File: src/rtl/issue_scoreboard_pkg.sv
// rtl/issue_scoreboard_pkg.sv - shared pipeline constants, FSM state type and jump encoding
package issue_scoreboard_pkg;

  localparam int NUM_REGS = 64;
  localparam int IDX_W    = 6;

  typedef enum logic {
    RUN,
    FLUSH
  } sb_state_e;

  // Execution-stage pcjumpenable encoding; any non-zero code redirects the PC.
  localparam logic [1:0] PCJ_NONE     = 2'd0;
  localparam logic [1:0] PCJ_DIRECT   = 2'd1;
  localparam logic [1:0] PCJ_INDIRECT = 2'd2;
  localparam logic [1:0] PCJ_RETURN   = 2'd3;

  function automatic logic jump_from_pcj(input logic [1:0] pcj);
    return pcj != PCJ_NONE;
  endfunction

endpackage

File: src/rtl/issue_scoreboard_if.sv
// rtl/issue_scoreboard_if.sv - decoder/execution bundle seen by the issue scoreboard
interface issue_scoreboard_if #(
  parameter int IDX_W = issue_scoreboard_pkg::IDX_W,
  parameter int CNT_W = 16
);

  logic             issue_valid;
  logic [IDX_W-1:0] issue_src1;
  logic [IDX_W-1:0] issue_src2;
  logic [IDX_W-1:0] issue_src3;
  logic [2:0]       issue_src_en;
  logic [IDX_W-1:0] issue_dst1;
  logic [IDX_W-1:0] issue_dst2;
  logic [1:0]       issue_dst_en;
  logic             issue_ready;
  logic             exec_valid;
  logic             squash;
  logic             wb_wr1_enable;
  logic             wb_wr2_enable;
  logic [IDX_W-1:0] wb_wr1;
  logic [IDX_W-1:0] wb_wr2;
  logic             jump_taken;
  logic [CNT_W-1:0] stall_count;
  logic             busy_any;

  modport slave (
    input  issue_valid, issue_src1, issue_src2, issue_src3, issue_src_en,
    input  issue_dst1, issue_dst2, issue_dst_en,
    input  wb_wr1_enable, wb_wr2_enable, wb_wr1, wb_wr2, jump_taken,
    output issue_ready, exec_valid, squash, stall_count, busy_any
  );

  modport master (
    output issue_valid, issue_src1, issue_src2, issue_src3, issue_src_en,
    output issue_dst1, issue_dst2, issue_dst_en,
    output wb_wr1_enable, wb_wr2_enable, wb_wr1, wb_wr2, jump_taken,
    input  issue_ready, exec_valid, squash, stall_count, busy_any
  );

endinterface

File: src/rtl/issue_scoreboard_busy_table.sv
// rtl/issue_scoreboard_busy_table.sv - per-register pending-write bits
// One set port (two destinations), two clear ports, three read and two write-check ports.
module busy_table #(
  parameter int NUM_REGS = 64,
  parameter int IDX_W    = 6
) (
  input  logic                  clock,
  input  logic                  reset,
  input  logic [1:0]            set_en_i,
  input  logic [1:0][IDX_W-1:0] set_idx_i,
  input  logic [1:0]            clr_en_i,
  input  logic [1:0][IDX_W-1:0] clr_idx_i,
  input  logic [2:0][IDX_W-1:0] rd_idx_i,
  output logic [2:0]            rd_busy_o,
  input  logic [1:0][IDX_W-1:0] chk_idx_i,
  output logic [1:0]            chk_busy_o,
  output logic                  busy_any_o
);

  logic [NUM_REGS-1:0] busy_q;
  logic [NUM_REGS-1:0] busy_d;

  // Sets are applied after clears: a newly issued writer is younger than any completion.
  always_comb begin
    busy_d = busy_q;
    for (int i = 0; i < 2; i++) begin
      if (clr_en_i[i]) busy_d[clr_idx_i[i]] = 1'b0;
    end
    for (int i = 0; i < 2; i++) begin
      if (set_en_i[i]) busy_d[set_idx_i[i]] = 1'b1;
    end
  end

  always_ff @(posedge clock) begin
    if (reset) begin
      busy_q <= '0;
    end else begin
      busy_q <= busy_d;
    end
  end

  always_comb begin
    rd_busy_o  = '0;
    chk_busy_o = '0;
    for (int i = 0; i < 3; i++) rd_busy_o[i]  = busy_q[rd_idx_i[i]];
    for (int i = 0; i < 2; i++) chk_busy_o[i] = busy_q[chk_idx_i[i]];
  end

  assign busy_any_o = |busy_q;

endmodule

File: src/rtl/issue_scoreboard.sv
// rtl/issue_scoreboard.sv - RAW/WAW issue hold, post-jump squash window and stall counter
module issue_scoreboard
  import issue_scoreboard_pkg::*;
#(
  parameter int NUM_REGS     = issue_scoreboard_pkg::NUM_REGS,
  parameter int IDX_W        = issue_scoreboard_pkg::IDX_W,
  parameter int FLUSH_CYCLES = 2,
  parameter int CNT_W        = 16
) (
  input  logic                clock,
  input  logic                reset,
  issue_scoreboard_if.slave   bus
);

  localparam logic [2:0] FLUSH_LOAD = 3'(FLUSH_CYCLES - 1);

  sb_state_e        state_q;
  logic [2:0]       flush_cnt_q;
  logic [CNT_W-1:0] stall_q;

  logic [2:0] rd_busy;
  logic [1:0] chk_busy;
  logic       hazard;
  logic       in_run;
  logic       stall_inc;

  busy_table #(
    .NUM_REGS (NUM_REGS),
    .IDX_W    (IDX_W)
  ) u_busy_table (
    .clock      (clock),
    .reset      (reset),
    .set_en_i   ({2{bus.exec_valid}} & bus.issue_dst_en),
    .set_idx_i  ({bus.issue_dst2, bus.issue_dst1}),
    .clr_en_i   ({bus.wb_wr2_enable, bus.wb_wr1_enable}),
    .clr_idx_i  ({bus.wb_wr2, bus.wb_wr1}),
    .rd_idx_i   ({bus.issue_src3, bus.issue_src2, bus.issue_src1}),
    .rd_busy_o  (rd_busy),
    .chk_idx_i  ({bus.issue_dst2, bus.issue_dst1}),
    .chk_busy_o (chk_busy),
    .busy_any_o (bus.busy_any)
  );

  assign hazard    = |(rd_busy & bus.issue_src_en) | |(chk_busy & bus.issue_dst_en);
  assign in_run    = (state_q == RUN);
  assign stall_inc = in_run & bus.issue_valid & hazard & ~bus.jump_taken;

  assign bus.issue_ready = in_run & ~bus.jump_taken & ~hazard;
  assign bus.exec_valid  = bus.issue_valid & bus.issue_ready;
  assign bus.squash      = ~in_run | bus.jump_taken;
  assign bus.stall_count = stall_q;

  // The jump cycle itself is the first squashed cycle, so FLUSH lasts FLUSH_CYCLES-1 cycles.
  always_ff @(posedge clock) begin
    if (reset) begin
      state_q     <= RUN;
      flush_cnt_q <= '0;
      stall_q     <= '0;
    end else begin
      if (stall_inc && !(&stall_q)) begin
        stall_q <= stall_q + CNT_W'(1);
      end
      unique case (state_q)
        RUN: begin
          if (bus.jump_taken && FLUSH_CYCLES > 1) begin
            state_q     <= FLUSH;
            flush_cnt_q <= FLUSH_LOAD;
          end
        end
        FLUSH: begin
          if (bus.jump_taken) begin
            flush_cnt_q <= FLUSH_LOAD;
          end else if (flush_cnt_q <= 3'd1) begin
            flush_cnt_q <= '0;
            state_q     <= RUN;
          end else begin
            flush_cnt_q <= flush_cnt_q - 3'd1;
          end
        end
        default: begin
          state_q     <= RUN;
          flush_cnt_q <= '0;
        end
      endcase
    end
  end

endmodule

File: src/flat_wrapper.sv
// flat-port wrapper written by rule: the top's interface ports become plain ports
module issue_scoreboard_flat import issue_scoreboard_pkg::*;
#(
  parameter int NUM_REGS     = issue_scoreboard_pkg::NUM_REGS,
  parameter int IDX_W        = issue_scoreboard_pkg::IDX_W,
  parameter int FLUSH_CYCLES = 2,
  parameter int CNT_W        = 16
)
  (clock, reset, bus_issue_valid, bus_issue_src1, bus_issue_src2, bus_issue_src3, bus_issue_src_en, bus_issue_dst1, bus_issue_dst2, bus_issue_dst_en, bus_wb_wr1_enable, bus_wb_wr2_enable, bus_wb_wr1, bus_wb_wr2, bus_jump_taken, bus_issue_ready, bus_exec_valid, bus_squash, bus_stall_count, bus_busy_any);
  issue_scoreboard_if #(.IDX_W(IDX_W), .CNT_W(CNT_W)) bus_i ();
  input  logic clock;
  input  logic reset;
  input wire logic [$bits(bus_i.issue_valid)-1:0] bus_issue_valid;
  input wire logic [$bits(bus_i.issue_src1)-1:0] bus_issue_src1;
  input wire logic [$bits(bus_i.issue_src2)-1:0] bus_issue_src2;
  input wire logic [$bits(bus_i.issue_src3)-1:0] bus_issue_src3;
  input wire logic [$bits(bus_i.issue_src_en)-1:0] bus_issue_src_en;
  input wire logic [$bits(bus_i.issue_dst1)-1:0] bus_issue_dst1;
  input wire logic [$bits(bus_i.issue_dst2)-1:0] bus_issue_dst2;
  input wire logic [$bits(bus_i.issue_dst_en)-1:0] bus_issue_dst_en;
  input wire logic [$bits(bus_i.wb_wr1_enable)-1:0] bus_wb_wr1_enable;
  input wire logic [$bits(bus_i.wb_wr2_enable)-1:0] bus_wb_wr2_enable;
  input wire logic [$bits(bus_i.wb_wr1)-1:0] bus_wb_wr1;
  input wire logic [$bits(bus_i.wb_wr2)-1:0] bus_wb_wr2;
  input wire logic [$bits(bus_i.jump_taken)-1:0] bus_jump_taken;
  output wire logic [$bits(bus_i.issue_ready)-1:0] bus_issue_ready;
  output wire logic [$bits(bus_i.exec_valid)-1:0] bus_exec_valid;
  output wire logic [$bits(bus_i.squash)-1:0] bus_squash;
  output wire logic [$bits(bus_i.stall_count)-1:0] bus_stall_count;
  output wire logic [$bits(bus_i.busy_any)-1:0] bus_busy_any;
  assign bus_i.issue_valid = bus_issue_valid;
  assign bus_i.issue_src1 = bus_issue_src1;
  assign bus_i.issue_src2 = bus_issue_src2;
  assign bus_i.issue_src3 = bus_issue_src3;
  assign bus_i.issue_src_en = bus_issue_src_en;
  assign bus_i.issue_dst1 = bus_issue_dst1;
  assign bus_i.issue_dst2 = bus_issue_dst2;
  assign bus_i.issue_dst_en = bus_issue_dst_en;
  assign bus_i.wb_wr1_enable = bus_wb_wr1_enable;
  assign bus_i.wb_wr2_enable = bus_wb_wr2_enable;
  assign bus_i.wb_wr1 = bus_wb_wr1;
  assign bus_i.wb_wr2 = bus_wb_wr2;
  assign bus_i.jump_taken = bus_jump_taken;
  assign bus_issue_ready = bus_i.issue_ready;
  assign bus_exec_valid = bus_i.exec_valid;
  assign bus_squash = bus_i.squash;
  assign bus_stall_count = bus_i.stall_count;
  assign bus_busy_any = bus_i.busy_any;
  issue_scoreboard #(.NUM_REGS(NUM_REGS), .IDX_W(IDX_W), .FLUSH_CYCLES(FLUSH_CYCLES), .CNT_W(CNT_W)) u_core (.clock(clock), .reset(reset), .bus(bus_i));
endmodule
File: config.mk
export PLATFORM = asap7
export DESIGN_NAME = issue_scoreboard_flat
export DESIGN_NICKNAME = d
export VERILOG_FILES = /design/src/rtl/issue_scoreboard_pkg.sv /design/src/rtl/issue_scoreboard_if.sv /design/src/rtl/issue_scoreboard_busy_table.sv /design/src/rtl/issue_scoreboard.sv /design/src/flat_wrapper.sv
export SDC_FILE = /design/constraint.sdc
export NUM_CORES = 1
export LEC_CHECK = 0
export ABC_AREA = 1
export BUFFER_PORTS_ARGS = -buffer_cell BUFx4_ASAP7_75t_R
export CORE_AREA = 1.5 1.5 25.9 26.1
export CORNER = WC
export DETAILED_ROUTE_END_ITERATION = 8
export DIE_AREA = 0 0 27.4 27.6
export SYNTH_ARGS = -nofsm -noshare
export SYNTH_HDL_FRONTEND = slang
export SYNTH_SLANG_ARGS = --single-unit
File: constraint.sdc
# times in ps, capacitances in fF
create_clock -name clock -period 630 [get_ports clock]
set_input_delay 63 -clock clock [delete_from_list [all_inputs] [get_ports clock]]
set_output_delay 63 -clock clock [all_outputs]
set_load 1 [all_outputs]
; Word-level counts from Yosys, hierarchy flattened
; Index checks and enable logic that the tools add are counted.
[totals]
regBits = 84
latch_bits = 0
ram_bits = 0
romBits = 0
inputBits = 53
memories = 0
[classes]
n_addsub = 2
n_mul = 0
n_div = 0
order_cmp = 12
eq_ne = 1
shifts = 0
muxes = 30
bitwise_logic = 20
reduce_logical = 10
[ops]
columns = op, count
row1 = $mux 64, 4
row2 = $and 64x64->64, 2
row3 = $not 64->64, 2
row4 = $or 64x64->64, 2
row5 = $reduce_or 64->1, 1
row6 = $lt 6x7->1 const B, 7
row7 = $bmux 1 s6, 5
row8 = $demux 1 s6, 4
row9 = $ge 6x1->1 const B, 4
row10 = $add 16x1->16 const B, 1
row11 = $reduce_and 16->1, 1
row12 = $mux 1, 12
row13 = $mux 3, 3
row14 = $and 1x1->1, 6
row15 = $pmux 3 s2, 1
row16 = $logic_and 1x1->1, 5
row17 = $and 2x2->2, 2
row18 = $and 3x3->3, 1
row19 = $le 3x1->1 const B, 1
row20 = $not 1->1, 3
row21 = $reduce_or 3->1, 1
row22 = $sub 3x1->3 const B, 1
row23 = $ne 2x2->1 const B, 1
row24 = $or 1x1->1, 2
row25 = 3 further kinds, 3

; Logic depth before layout (Yosys ltp)
; Gate-level depths: netlist (run 1).
[depth]
word_depth = 13
mapped_depth = 18
depth_no_buf = 14

; Cells and area by module
; From an unflattened synthesis (run 1), not the netlist that was laid out.
[hier_totals]
hier_cells = 1329
hier_area_um2 = 156.443
[modules_own_cells]
columns = module, instances, cells_each, area_each_um2, seq_area_each_um2
row1 = busy_table, 1, 1147, 135.477, 18.662
row2 = issue_scoreboard, 1, 182, 20.966, 5.832

; Worst setup path before layout (run 1)
; OpenSTA, ideal clock, no wires.
[synth_timing]
kind = register to register
from = reg u_core.stall_q[0], in the netlist u_core.bus.stall_count[0]
to = reg u_core.stall_q[1], in the netlist u_core.bus.stall_count[1]
arrival_time_ps = 528.3
t_required_ps = 600.9
setup_slack_ps = 72.6
stages_incl_launch_ff = 15
cell_sequence = DFFHQNx1 > NOR2x2 > NAND2x1 > NOR2x1 > NAND2x1 > NOR2x1 > AND3x2 > AND3x2 > NAND2x1 > OAI21x1 > AO21x2 > INVx3 > BUFx6f > AO21x1 > NOR2x2
[synth_between]
elab_chain_len = 3
word_cells_on_any_way = 4
[synth_rtl]
columns = item, line_no
row1 = from (decl), issue_scoreboard.sv:19  ; logic [CNT_W-1:0] stall_q;
row2 = from (signal assigned), issue_scoreboard.sv:61  ; stall_q <= stall_q + CNT_W'(1);
row3 = branches (longest 3 deep; another with $add 16x1->16), --
; Several ways; the timed one is not identified.
; A chain may end at the register's enable or synchronous reset.

; Worst setup path in the final report (run 1)
[layout_timing]
from = reg u_core.u_busy_table.busy_q[56]
to = out bus_issue_ready
[layout_between]
elab_chain_len = 7
word_cells_on_any_way = 17
[layout_rtl]
columns = item, line_no
row1 = from (decl), issue_scoreboard_busy_table.sv:20  ; logic [NUM_REGS-1:0] busy_q;
row2 = from (signal assigned), issue_scoreboard_busy_table.sv:38  ; busy_q <= busy_d;
row3 = "$bmux 1 s6, on equally long branches", "issue_scoreboard_busy_table.sv:45, issue_scoreboard_busy_table.sv:46"
row4 = "$mux 1, on equally long branches", "issue_scoreboard_busy_table.sv:45, issue_scoreboard_busy_table.sv:46"
row5 = $and 3x3->3 or $and 2x2->2 (tied branches), issue_scoreboard.sv:44  ; assign hazard = |(rd_busy & bus.issue_src_en) | |(chk_busy & bus.issue_dst_en);
row6 = $reduce_or 3->1 or $reduce_or 2->1 (tied branches), issue_scoreboard.sv:44
row7 = $or 1x1->1 *, issue_scoreboard.sv:44
row8 = $not 1->1 *, issue_scoreboard.sv:48  ; assign bus.issue_ready = in_run & ~bus.jump_taken & ~hazard;
row9 = $and 1x1->1 *, issue_scoreboard.sv:48
row10 = to (decl), flat_wrapper.sv:26  ; output wire logic [$bits(bus_i.issue_ready)-1:0] bus_issue_ready;
; Mark *: on every way between the ends. The rest lies on a longest branch, timed or not. The select of a mux whose other input is x is not followed.

==> results of run 1 <==
==> final cells by class <==
| type | instances | area, um2 |
|---|---|---|
| Clock inverter | 3 | 0.292 |
| Fill cell | 2781 | 397 |
| Tap cell | 180 | 5.25 |
| Inverter | 164 | 7.74 |
| Sequential cell | 84 | 24.6 |
| Multi-Input combinational cell | 1149 | 127 |
| Timing Repair Buffer | 268 | 27.3 |
| Clock buffer | 13 | 2.36 |
==> through the flow <==
stage	hold slack [ps]	total power, mW
3_3_place_gp	87.0	0.224
3_5_place_dp	87.1	0.224
5_1_grt	31.7	0.337
6_report	32.9	0.331
2_1_floorplan	77.4	0.207
4_1_cts	30.6	0.329
==> worst max-delay path, cell delays in order, from the launching register on <==
cell	delay (ps)
DFFHQNx1	108
BUFx6f	47
NOR2x1	22
OAI21x1	24
AOI21x1	20
OAI21x1	27
AOI21x1	21
OAI21x1	22
AOI21x1	35
NOR2x2	36
BUFx3	36
AND3x1	40
BUFx4f	29
==> power groups by stage <==
stage | clock (mW) | combinational [mW] | sequential, mW
detailed placement | 0 | 0.0938 | 0.130
floorplan | 0 | 0.0764 | 0.130
CTS | 0.109 | 0.0946 | 0.126
global placement | 0 | 0.0932 | 0.130
global route | 0.113 | 0.0989 | 0.126
finish | 0.109 | 0.0961 | 0.126
==> cell usage in the layout (no fill, tap or decap), types with 8 or more instances in the layout <==
cell type and instances:
XOR2x2 8, NAND3x1 64, AND2x2 34, OR3x1 32, AND3x1 47, BUFx3 48
NOR2x1 261, OAI21x1 145, NOR2x2 16, NAND2x1 133, OA211x2 17, AO21x1 10
AOI221x1 47, DFFHQNx1 75, BUFx2 76, OA21x2 13, BUFx6f 63, AOI21x1 273
BUFx5 9, BUFx4 71, INVx1 143, BUFx8 9, AND4x1 21, INVx2 11
DFFHQNx2 9
==> state kept, by name, summed over array words and instances (netlist names) <==
signal / flops
u_core.bus.stall_count: 16
u_core.flush_cnt_q: 3
u_core.state_q: 1
u_core.u_busy_table.busy_q: 64
==> routing by layer <==
| layer | vias up | GRT usage | share of wire |
|---|---|---|---|
| M1 | 5419 | - | - |
| M2 | 8153 | 0.196 | 0.36 |
| M5 | 6 | 0.0161 | 0.027 |
| M6 | 4 | 0 | 0 |
| M3 | 1130 | 0.176 | 0.48 |
| M7 | - | 0 | 0.0014 |
| M4 | 139 | 0.0374 | 0.14 |
==> repair_timing <==
item / CTS / global route
gates resized for setup: 19 / 12
setup endpoints to repair: 2 / 2
setup buffers: 35 / 7
hold buffers: 0 / 0
pin swaps: 14 / 30
==> cell families after synthesis <==
family,count (synthesis),share of synthesized area
flops,84,0.139
simple gates,628,0.347
buf+inv,342,0.146
compound gates,513,0.361
xor+xnor,8,0.00726
==> how the worst min path moves through the flow <==
| stage | from | end | slack [ps] | cells past startpoint |
|---|---|---|---|---|
| floorplan | bus_jump_taken | u_core.flush_cnt_q[2] | 77 | 2 |
| global placement | u_core.bus.stall_count[13] | u_core.bus.stall_count[13] | 87 | 1 |
| detailed placement | u_core.bus.stall_count[13] | u_core.bus.stall_count[13] | 87 | 1 |
| CTS | bus_jump_taken | u_core.flush_cnt_q[2] | 31 | 3 |
| global route | bus_jump_taken | u_core.flush_cnt_q[2] | 32 | 3 |
| finish | bus_jump_taken | u_core.flush_cnt_q[2] | 33 | 3 |
==> impl_metrics.csv, run 1 <==
group,metric,value,unit
outcome,outcome,"completed",
floorplanning,coreArea,592,um2
floorplanning,start_util,0.299,
timing,postLayoutSetupSlackWorst,13.5,ps
global_route,overflow,0,
power_and_ir_drop,seqPwrFrac,0.380,
worst_setup_path,cp.required,567,ps
detailed_routing,drt_pass1_iterations,4,
timing,slew_violations,0,
synthesis,ys_ff_latch,84,
cells_and_area,drive_gt1_frac,0.248,
synthesis,synth_cells,1575,
worst_setup_path,rr_startpoint,"u_core.u_busy_table.busy_q[56]",
synthesis,ys_top_cells_by_count,"273 x AOI21x1, 262 x NOR2x1, 152 x INVx1",
clock_tree,cts_tree,"done",
detailed_routing,wl_m2,2000,um
timing,worstMarginPinSlew,226,ps
synthesis,async_reset_ff_frac,0,
detailed_routing,ant_nets,0,
placement,place_congestion,0.626,
synthesis,netlist.area_leader.share,0.180,
floorplanning,chipHeight,27.6,um
detailed_routing,route.detailed.drc,0,
clock_tree,cts-root-buf,"BUFx8",
synthesis,syn_area_per_cell,0.112,um2
hold_path,hold_path_class,"in2reg",
clock_tree,clkLatencyLatePin,81,ps
synthesis,yosys_warnings,1,
detailed_routing,wl_m3,2690,um
placement,dp_slack,4.06,ps
power_and_ir_drop,p_leak,2630,nW
worst_setup_path,critical_path.startpoint,"u_core.u_busy_table.busy_q[56]",
placement,port-buffer-count,72,
power_and_ir_drop,pwr-share-comb,0.290,
synthesis,netlist_area,177,um2
run,cap_violations,0,
synthesis,synthTopCellsByArea,"AOI21x1 18%, DFFHQNx1 14%, NOR2x1 13%, OAI21x1 9.6%, NAND2x1 6.6%",
clock_tree,htree_levels,3,
placement,place_area,188,um2
detailed_routing,drt_iter0_markers,265,
timing,slew_headroom,0.295,
synthesis,yosysSeqAreaShare,0.139,
cells_and_area,stdcell_count,1861,
floorplanning,fp.dieW,27.4,um
worst_setup_path,crit_path_end,"bus_issue_ready",
timing,finalSetupViolCount,0,
cells_and_area,final_core_util,0.328,
global_route,grt_max_degree,51,
timing,period_needed,617,ps
global_route,grt_pass1_vias,13000,
power_and_ir_drop,powerDensity,1700,nW/um2
worst_setup_path,r2r_slack,18,ps
detailed_routing,num_vias,14900,
synthesis,ys.flop_type,"DFFHQNx1",
worst_setup_path,crit_fanout,4,
synthesis,synth_nets,1628,
power_and_ir_drop,peakVddDrop,0.985,mV
clock_tree,path_clk_slew,26,ps
detailed_routing,wl_per_cell,3.03,um
detailed_routing,finalWirelength,5640,um
clock_tree,cts_buffers,9,
placement,dp_hpwl,4360,um
cells_and_area,antenna_cells,0,
synthesis,yosysMostFrequentCell,"AOI21x1",
timing,tns,0,ps
timing,rsz0062_at_grt,"no",
global_route,grt_pass1_wl,8130,um
timing,finalClockSkew,6.26,ps
timing,period_share,0.979,
detailed_routing,routed_via_density,7.98,
worst_setup_path,r2r_end,"u_core.u_busy_table.busy_q[1]",
worst_setup_path,cp-end-kind,"primary output",
worst_setup_path,reg2reg_depth,15,
power_and_ir_drop,p_switching,0.115,mW
synthesis,ys_types,38,
floorplanning,fp-row-count,90,
power_and_ir_drop,pwr-share-clk,0.330,
detailed_routing,wl_m4,778,um
placement,dp.cells,1806,
worst_setup_path,critical_path_arrival,554,ps
timing,finalHoldViolCount,0,
timing,fmax,1620,MHz
global_route,grt_use_total,0.0877,
synthesis,yosysTopAreaCell,"AOI21x1",
floorplanning,io_pins,73,
worst_setup_path,cp-start-kind,"register",
floorplanning,dieArea,756,um2
power_and_ir_drop,intPower,0.213,mW
cells_and_area,fin_area,194,um2
worst_setup_path,critPathKind,"reg2out",
cells_and_area,final_nets,1729,
power_and_ir_drop,swShare,0.348,
cells_and_area,syn_to_final_growth,9.94,%
clock_tree,cts_max_path_buffers,2,
clock_tree,clock_sinks,84,
No activity file was read; power rests on OpenSTA's default activity.
==> run 2: changes to the inputs <==
- CTS_BUF_LIST: not set -> BUFx2_ASAP7_75t_R BUFx4_ASAP7_75t_R BUFx8_ASAP7_75t_R
==> impl_metrics.csv, run 2 (synthesized netlist as in run 1, its figures left out) <==
group,metric,value,unit
detailed_routing,finalWirelength,5630,um
worst_setup_path,critPathKind,"reg2out",
power_and_ir_drop,p_switching,0.115,mW
cells_and_area,antenna_cells,0,
worst_setup_path,cp-start-kind,"register",
hold_path,hold_path_class,"in2reg",
cells_and_area,final_nets,1731,
detailed_routing,wl_per_cell,3.02,um
worst_setup_path,path_cells,"INVx1 > NAND2x1 > AOI21x1 > OAI21x1 > AOI21x1 > NOR2x1 > NAND2x1 > OAI21x1 > NAND2x2 > NOR2x2 > BUFx3 > AND3x1 > BUFx4f",
cells_and_area,final_core_util,0.328,
timing,rsz0062_at_grt,"yes",
run,cap_violations,0,
global_route,grt_pass1_wl,8130,um
cells_and_area,stdcell_count,1863,
timing,slew_violations,0,
placement,place_congestion,0.626,
clock_tree,cts-root-buf,"BUFx8",
clock_tree,clock_sinks,84,
detailed_routing,ant_nets,0,
timing,fmax,1610,MHz
clock_tree,cts_tree,"done",
worst_setup_path,reg2reg_depth,15,
floorplanning,start_util,0.299,
detailed_routing,drt_pass1_iterations,6,
floorplanning,fp.dieW,27.4,um
floorplanning,coreArea,592,um2
clock_tree,clkLatencyLatePin,81,ps
worst_setup_path,cp-end-kind,"primary output",
detailed_routing,drt_iter0_markers,215,
cells_and_area,drive_gt1_frac,0.247,
placement,port-buffer-count,72,
timing,finalSetupViolCount,0,
clock_tree,htree_levels,3,
detailed_routing,num_vias,14900,
worst_setup_path,crit_path_max_incr_delay,111,ps
worst_setup_path,cp.required,567,ps
outcome,outcome,"completed",
power_and_ir_drop,pwr-share-comb,0.295,
detailed_routing,route.detailed.drc,0,
placement,dp_slack,4.06,ps
power_and_ir_drop,swShare,0.354,
timing,worstMarginPinSlew,225,ps
power_and_ir_drop,p_leak,2620,nW
hold_path,hold_path_depth,3,
cells_and_area,largest_reg_flops,64,
power_and_ir_drop,peakVddDrop,1.02,mV
timing,slew_headroom,0.296,
placement,dp_hpwl,4360,um
floorplanning,dieArea,756,um2
global_route,overflow,0,
power_and_ir_drop,powerDensity,1670,nW/um2
detailed_routing,routed_via_density,7.99,
clock_tree,cts_buffers,9,
clock_tree,path_clk_slew,28,ps
global_route,grt_pass1_vias,13000,
worst_setup_path,crit_fanout,5,
power_and_ir_drop,intPower,0.207,mW
timing,period_needed,620,ps
cells_and_area,largest_register,"u_core.u_busy_table.busy_q",
placement,dp.cells,1806,
cells_and_area,syn_to_final_growth,9.85,%
floorplanning,chipHeight,27.6,um
timing,period_share,0.985,
worst_setup_path,cp_slowest_cell,"DFFHQNx1",
timing,finalClockSkew,5.86,ps
clock_tree,cts_max_path_buffers,2,
power_and_ir_drop,pwr-share-clk,0.317,
power_and_ir_drop,seqPwrFrac,0.388,
timing,finalHoldViolCount,0,
timing,fin_hold_ws,32.9,ps
floorplanning,io_pins,73,
floorplanning,fp-row-count,90,
global_route,grt_max_degree,51,
clock_tree,cts_hold_buf,0,
cells_and_area,final_common_cell,"AOI21x1",
global_route,grt_use_total,0.0877,
cells_and_area,layout_common_cells,"273 x AOI21x1, 261 x NOR2x1, 145 x INVx1, 145 x OAI21x1, 134 x NAND2x1",
worst_setup_path,critical_path_arrival,557,ps
timing,postLayoutSetupSlackWorst,9.65,ps
==> run 2: cell types whose count changed in the layout (fill, tap and decap cells not counted) <==
cell	delta
BUFx3	-2
NAND2x1	+1
BUFx24	-1
BUFx6f	+1
BUFx4f	-3
INVx3	-1
BUFx4	-1
BUFx2	+4
NAND2x2	-1
INVx1	+2
BUFx8	+3
==> run 2: power by group through the flow <==
stage | clock network (mW) | registers, mW | logic, mW
2_1_floorplan | 0 | 0.130 | 0.0764
3_3_place_gp | 0 | 0.130 | 0.0932
3_5_place_dp | 0 | 0.130 | 0.0938
4_1_cts | 0.102 | 0.126 | 0.0946
5_1_grt | 0.106 | 0.126 | 0.0988
6_report | 0.103 | 0.126 | 0.0960
==> run 2: timing repair <==
action / in CTS / in global routing
endpoints found under the setup margin: 2 / 2
cloned: 0 / 0
pin swaps: 11 / 11
setup buffers: 35 / 8
resized for setup: 18 / 9
==> run 2: worst paths after layout <==
check	startpoint	end	slack [ps]
worst min-delay path	bus_jump_taken	u_core.flush_cnt_q[2]	33
worst max-delay path	u_core.u_busy_table.busy_q[45]	bus_issue_ready	10
worst min register to register	u_core.bus.stall_count[13]	u_core.bus.stall_count[13]	88
worst max register to register	u_core.u_busy_table.busy_q[22]	u_core.u_busy_table.busy_q[1]	18
==> run 2: worst max-delay path, delay by kind of cell (launching register included) <==
family | cells | cell delay, ps
AO/OA/AOI/OAI | 4 | 96
AND/OR/NAND/NOR | 6 | 154
flip-flops | 1 | 111
buffers and inverters | 3 | 112
==> run 2: through the flow <==
step	instance area [um2]	TNS, ps	power, mW
CTS	193	-9.99	0.323
global placement	188	0	0.224
global route	194	-165	0.331
floorplan	177	0	0.207
finish	194	0	0.325
detailed placement	188	0	0.224
==> run 2: metal layers <==
layer / track usage / vias up / routed length [um]
M1: - / 5423 / -
M2: 0.195 / 8146 / 1960
M3: 0.176 / 1175 / 2700
M4: 0.0385 / 141 / 820
M5: 0.0157 / 4 / 146
M6: 0 / 0 / 0
M7: 0 / - / 0
==> run 2: cell type report <==
| cell class | count | area (um2) |
|---|---|---|
| Inverter | 164 | 7.67 |
| Multi-Input combinational cell | 1149 | 127 |
| Tap cell | 180 | 5.25 |
| Clock inverter | 4 | 0.379 |
| Timing Repair Buffer | 270 | 27.5 |
| Sequential cell | 84 | 24.6 |
| Fill cell | 2792 | 398 |
| Clock buffer | 12 | 2.10 |
==> run 3: changes to the inputs <==
- SETUP_SLACK_MARGIN: not set -> 20.0
==> impl_metrics.csv, run 3 (synthesized netlist as in run 1, its figures left out) <==
group,metric,value,unit
worst_setup_path,r2r_slack,9,ps
power_and_ir_drop,pwr-share-comb,0.303,
detailed_routing,ant_nets,0,
clock_tree,htree_levels,3,
global_route,use_m3,0.177,
worst_setup_path,critical_path.startpoint,"u_core.u_busy_table.busy_q[37]",
timing,rsz0062_at_grt,"yes",
cells_and_area,final_nets,1735,
timing,fin_hold_ws,32.5,ps
worst_setup_path,crit_path_end,"bus_issue_ready",
clock_tree,cts-root-buf,"BUFx8",
timing,period_share,1.01,
outcome,violations,"setup timing",
detailed_routing,wl_m2,1990,um
detailed_routing,wl_m3,2720,um
detailed_routing,route.detailed.drc,0,
power_and_ir_drop,seqPwrFrac,0.383,
timing,finalSetupViolCount,1,
detailed_routing,wl_per_cell,3.05,um
timing,period_needed,635,ps
cells_and_area,layout_common_cells,"273 x AOI21x1, 261 x NOR2x1, 145 x OAI21x1",
detailed_routing,drt_iter0_markers,249,
clock_tree,clock_sinks,84,
power_and_ir_drop,intPower,0.208,mW
cells_and_area,largest_register,"u_core.u_busy_table.busy_q",
global_route,grt_max_degree,51,
cells_and_area,seqCellArea,24.6,um2
cells_and_area,multi_input_area,130,um2
worst_setup_path,r2r_end,"u_core.u_busy_table.busy_q[46]",
worst_setup_path,cp-end-kind,"primary output",
worst_setup_path,critPathKind,"reg2out",
cells_and_area,largest_reg_flops,64,
floorplanning,start_util,0.299,
hold_path,hold_path_depth,3,
global_route,overflow,0,
timing,finalClockSkew,5.25,ps
power_and_ir_drop,peakVddDrop,1.00,mV
timing,fmax,1570,MHz
timing,slew_headroom,0.221,
clock_tree,path_clk_slew,27,ps
cells_and_area,drive_gt1_frac,0.262,
cells_and_area,antenna_cells,0,
placement,dp_slack,4.06,ps
floorplanning,fp.dieW,27.4,um
floorplanning,chipHeight,27.6,um
detailed_routing,routed_via_density,8.00,
detailed_routing,finalWirelength,5690,um
worst_setup_path,critical_path_arrival,572,ps
cells_and_area,final_core_util,0.335,
floorplanning,dieArea,756,um2
cells_and_area,fillCellCount,2768,
global_route,gr-usage-m2,0.196,
global_route,grt_pass1_wl,8140,um
timing,worstMarginPinSlew,249,ps
worst_setup_path,cp-start-kind,"register",
placement,port-buffer-count,72,
hold_path,hold_path_class,"in2reg",
detailed_routing,wl_m4,825,um
cells_and_area,final_common_cell,"AOI21x1",
detailed_routing,drt_pass1_iterations,6,
timing,postLayoutSetupSlackWorst,-5.14,ps
clock_tree,clkLatencyLatePin,81,ps
worst_setup_path,reg2reg_depth,17,
global_route,grt_pass1_vias,13100,
power_and_ir_drop,pwr-share-clk,0.313,
placement,place_area,188,um2
timing,finalHoldViolCount,0,
worst_setup_path,rr_startpoint,"u_core.u_busy_table.busy_q[49]",
timing,slew_violations,0,
placement,dp_hpwl,4360,um
power_and_ir_drop,swShare,0.358,
outcome,outcome,"complete, but fails checks",
placement,place_congestion,0.626,
clock_tree,cts_max_path_buffers,2,
global_route,grt_use_total,0.0879,
floorplanning,io_pins,73,
run,cap_violations,0,
floorplanning,fp-row-count,90,
clock_tree,cts_tree,"done",
clock_tree,cts_buffers,9,
cells_and_area,syn_to_final_growth,12.0,%
worst_setup_path,cp.required,567,ps
global_route,grt_util_m4,0.0381,
power_and_ir_drop,powerDensity,1660,nW/um2
worst_setup_path,crit_fanout,3,
floorplanning,coreArea,592,um2
detailed_routing,num_vias,14900,
power_and_ir_drop,p_leak,2670,nW
power_and_ir_drop,p_switching,0.117,mW
global_route,grt_busiest_layer,"M2",
cells_and_area,fin_area,198,um2
## run 3: worst min path at each step
| stage | startpoint | to |
|---|---|---|
| 4_1_cts | bus_jump_taken | u_core.flush_cnt_q[2] |
| 6_report | bus_jump_taken | u_core.flush_cnt_q[2] |
| 5_1_grt | bus_jump_taken | u_core.flush_cnt_q[2] |
| 2_1_floorplan | bus_jump_taken | u_core.flush_cnt_q[2] |
| 3_3_place_gp | u_core.bus.stall_count[13] | u_core.bus.stall_count[13] |
| 3_5_place_dp | u_core.bus.stall_count[13] | u_core.bus.stall_count[13] |
## run 3: what timing repair did
action | in CTS | in global routing
pin swaps | 21 | 7
hold buffers | 0 | 0
setup buffers | 39 | 4
cloned | 0 | 2
setup endpoints to repair | 52 | 30
resized for setup | 27 | 37
## run 3: worst max-delay path, stage by stage (launching register included)
cell and delay (ps):
DFFHQNx1 109, BUFx3 50, NOR2x1 21, OAI21x1 21, AOI21x1 23, OAI21x1 23, AOI21x1 21, OAI21x1 23
AOI21x1 29, NOR2x2 37, BUFx3 38, BUFx3 23, AND3x1 40, BUFx4f 29
## run 3: stage by stage
| step | TNS (ps) | power [mW] | instances |
|---|---|---|---|
| floorplan | 0 | 0.207 | 1575 |
| global placement | 0 | 0.224 | 1806 |
| detailed placement | 0 | 0.224 | 1806 |
| CTS | -4.60 | 0.323 | 1861 |
| global route | -47.8 | 0.335 | 1867 |
| finish | -5.14 | 0.328 | 1867 |
## run 3: metal layers
layer | vias to the layer above | share of wire
M7 | - | 0
M6 | 0 | 0.00053
M5 | 4 | 0.025
M4 | 134 | 0.15
M3 | 1197 | 0.48
M2 | 8191 | 0.35
M1 | 5411 | -
## run 3: cell type report
type | instances | share of cell area
multi-input combinational | 1150 | 0.655
timing repair buffer | 273 | 0.143
sequential | 84 | 0.124
inverter | 164 | 0.0389
tap | 180 | 0.0265
clock buffer | 12 | 0.0106
clock inverter | 4 | 0.00191
## run 3: power by group through the flow
stage / logic, mW / clock network, mW / registers, mW
5_1_grt: 0.103 / 0.106 / 0.126
6_report: 0.0996 / 0.103 / 0.126
3_5_place_dp: 0.0938 / 0 / 0.130
3_3_place_gp: 0.0932 / 0 / 0.130
2_1_floorplan: 0.0764 / 0 / 0.130
4_1_cts: 0.0950 / 0.102 / 0.126
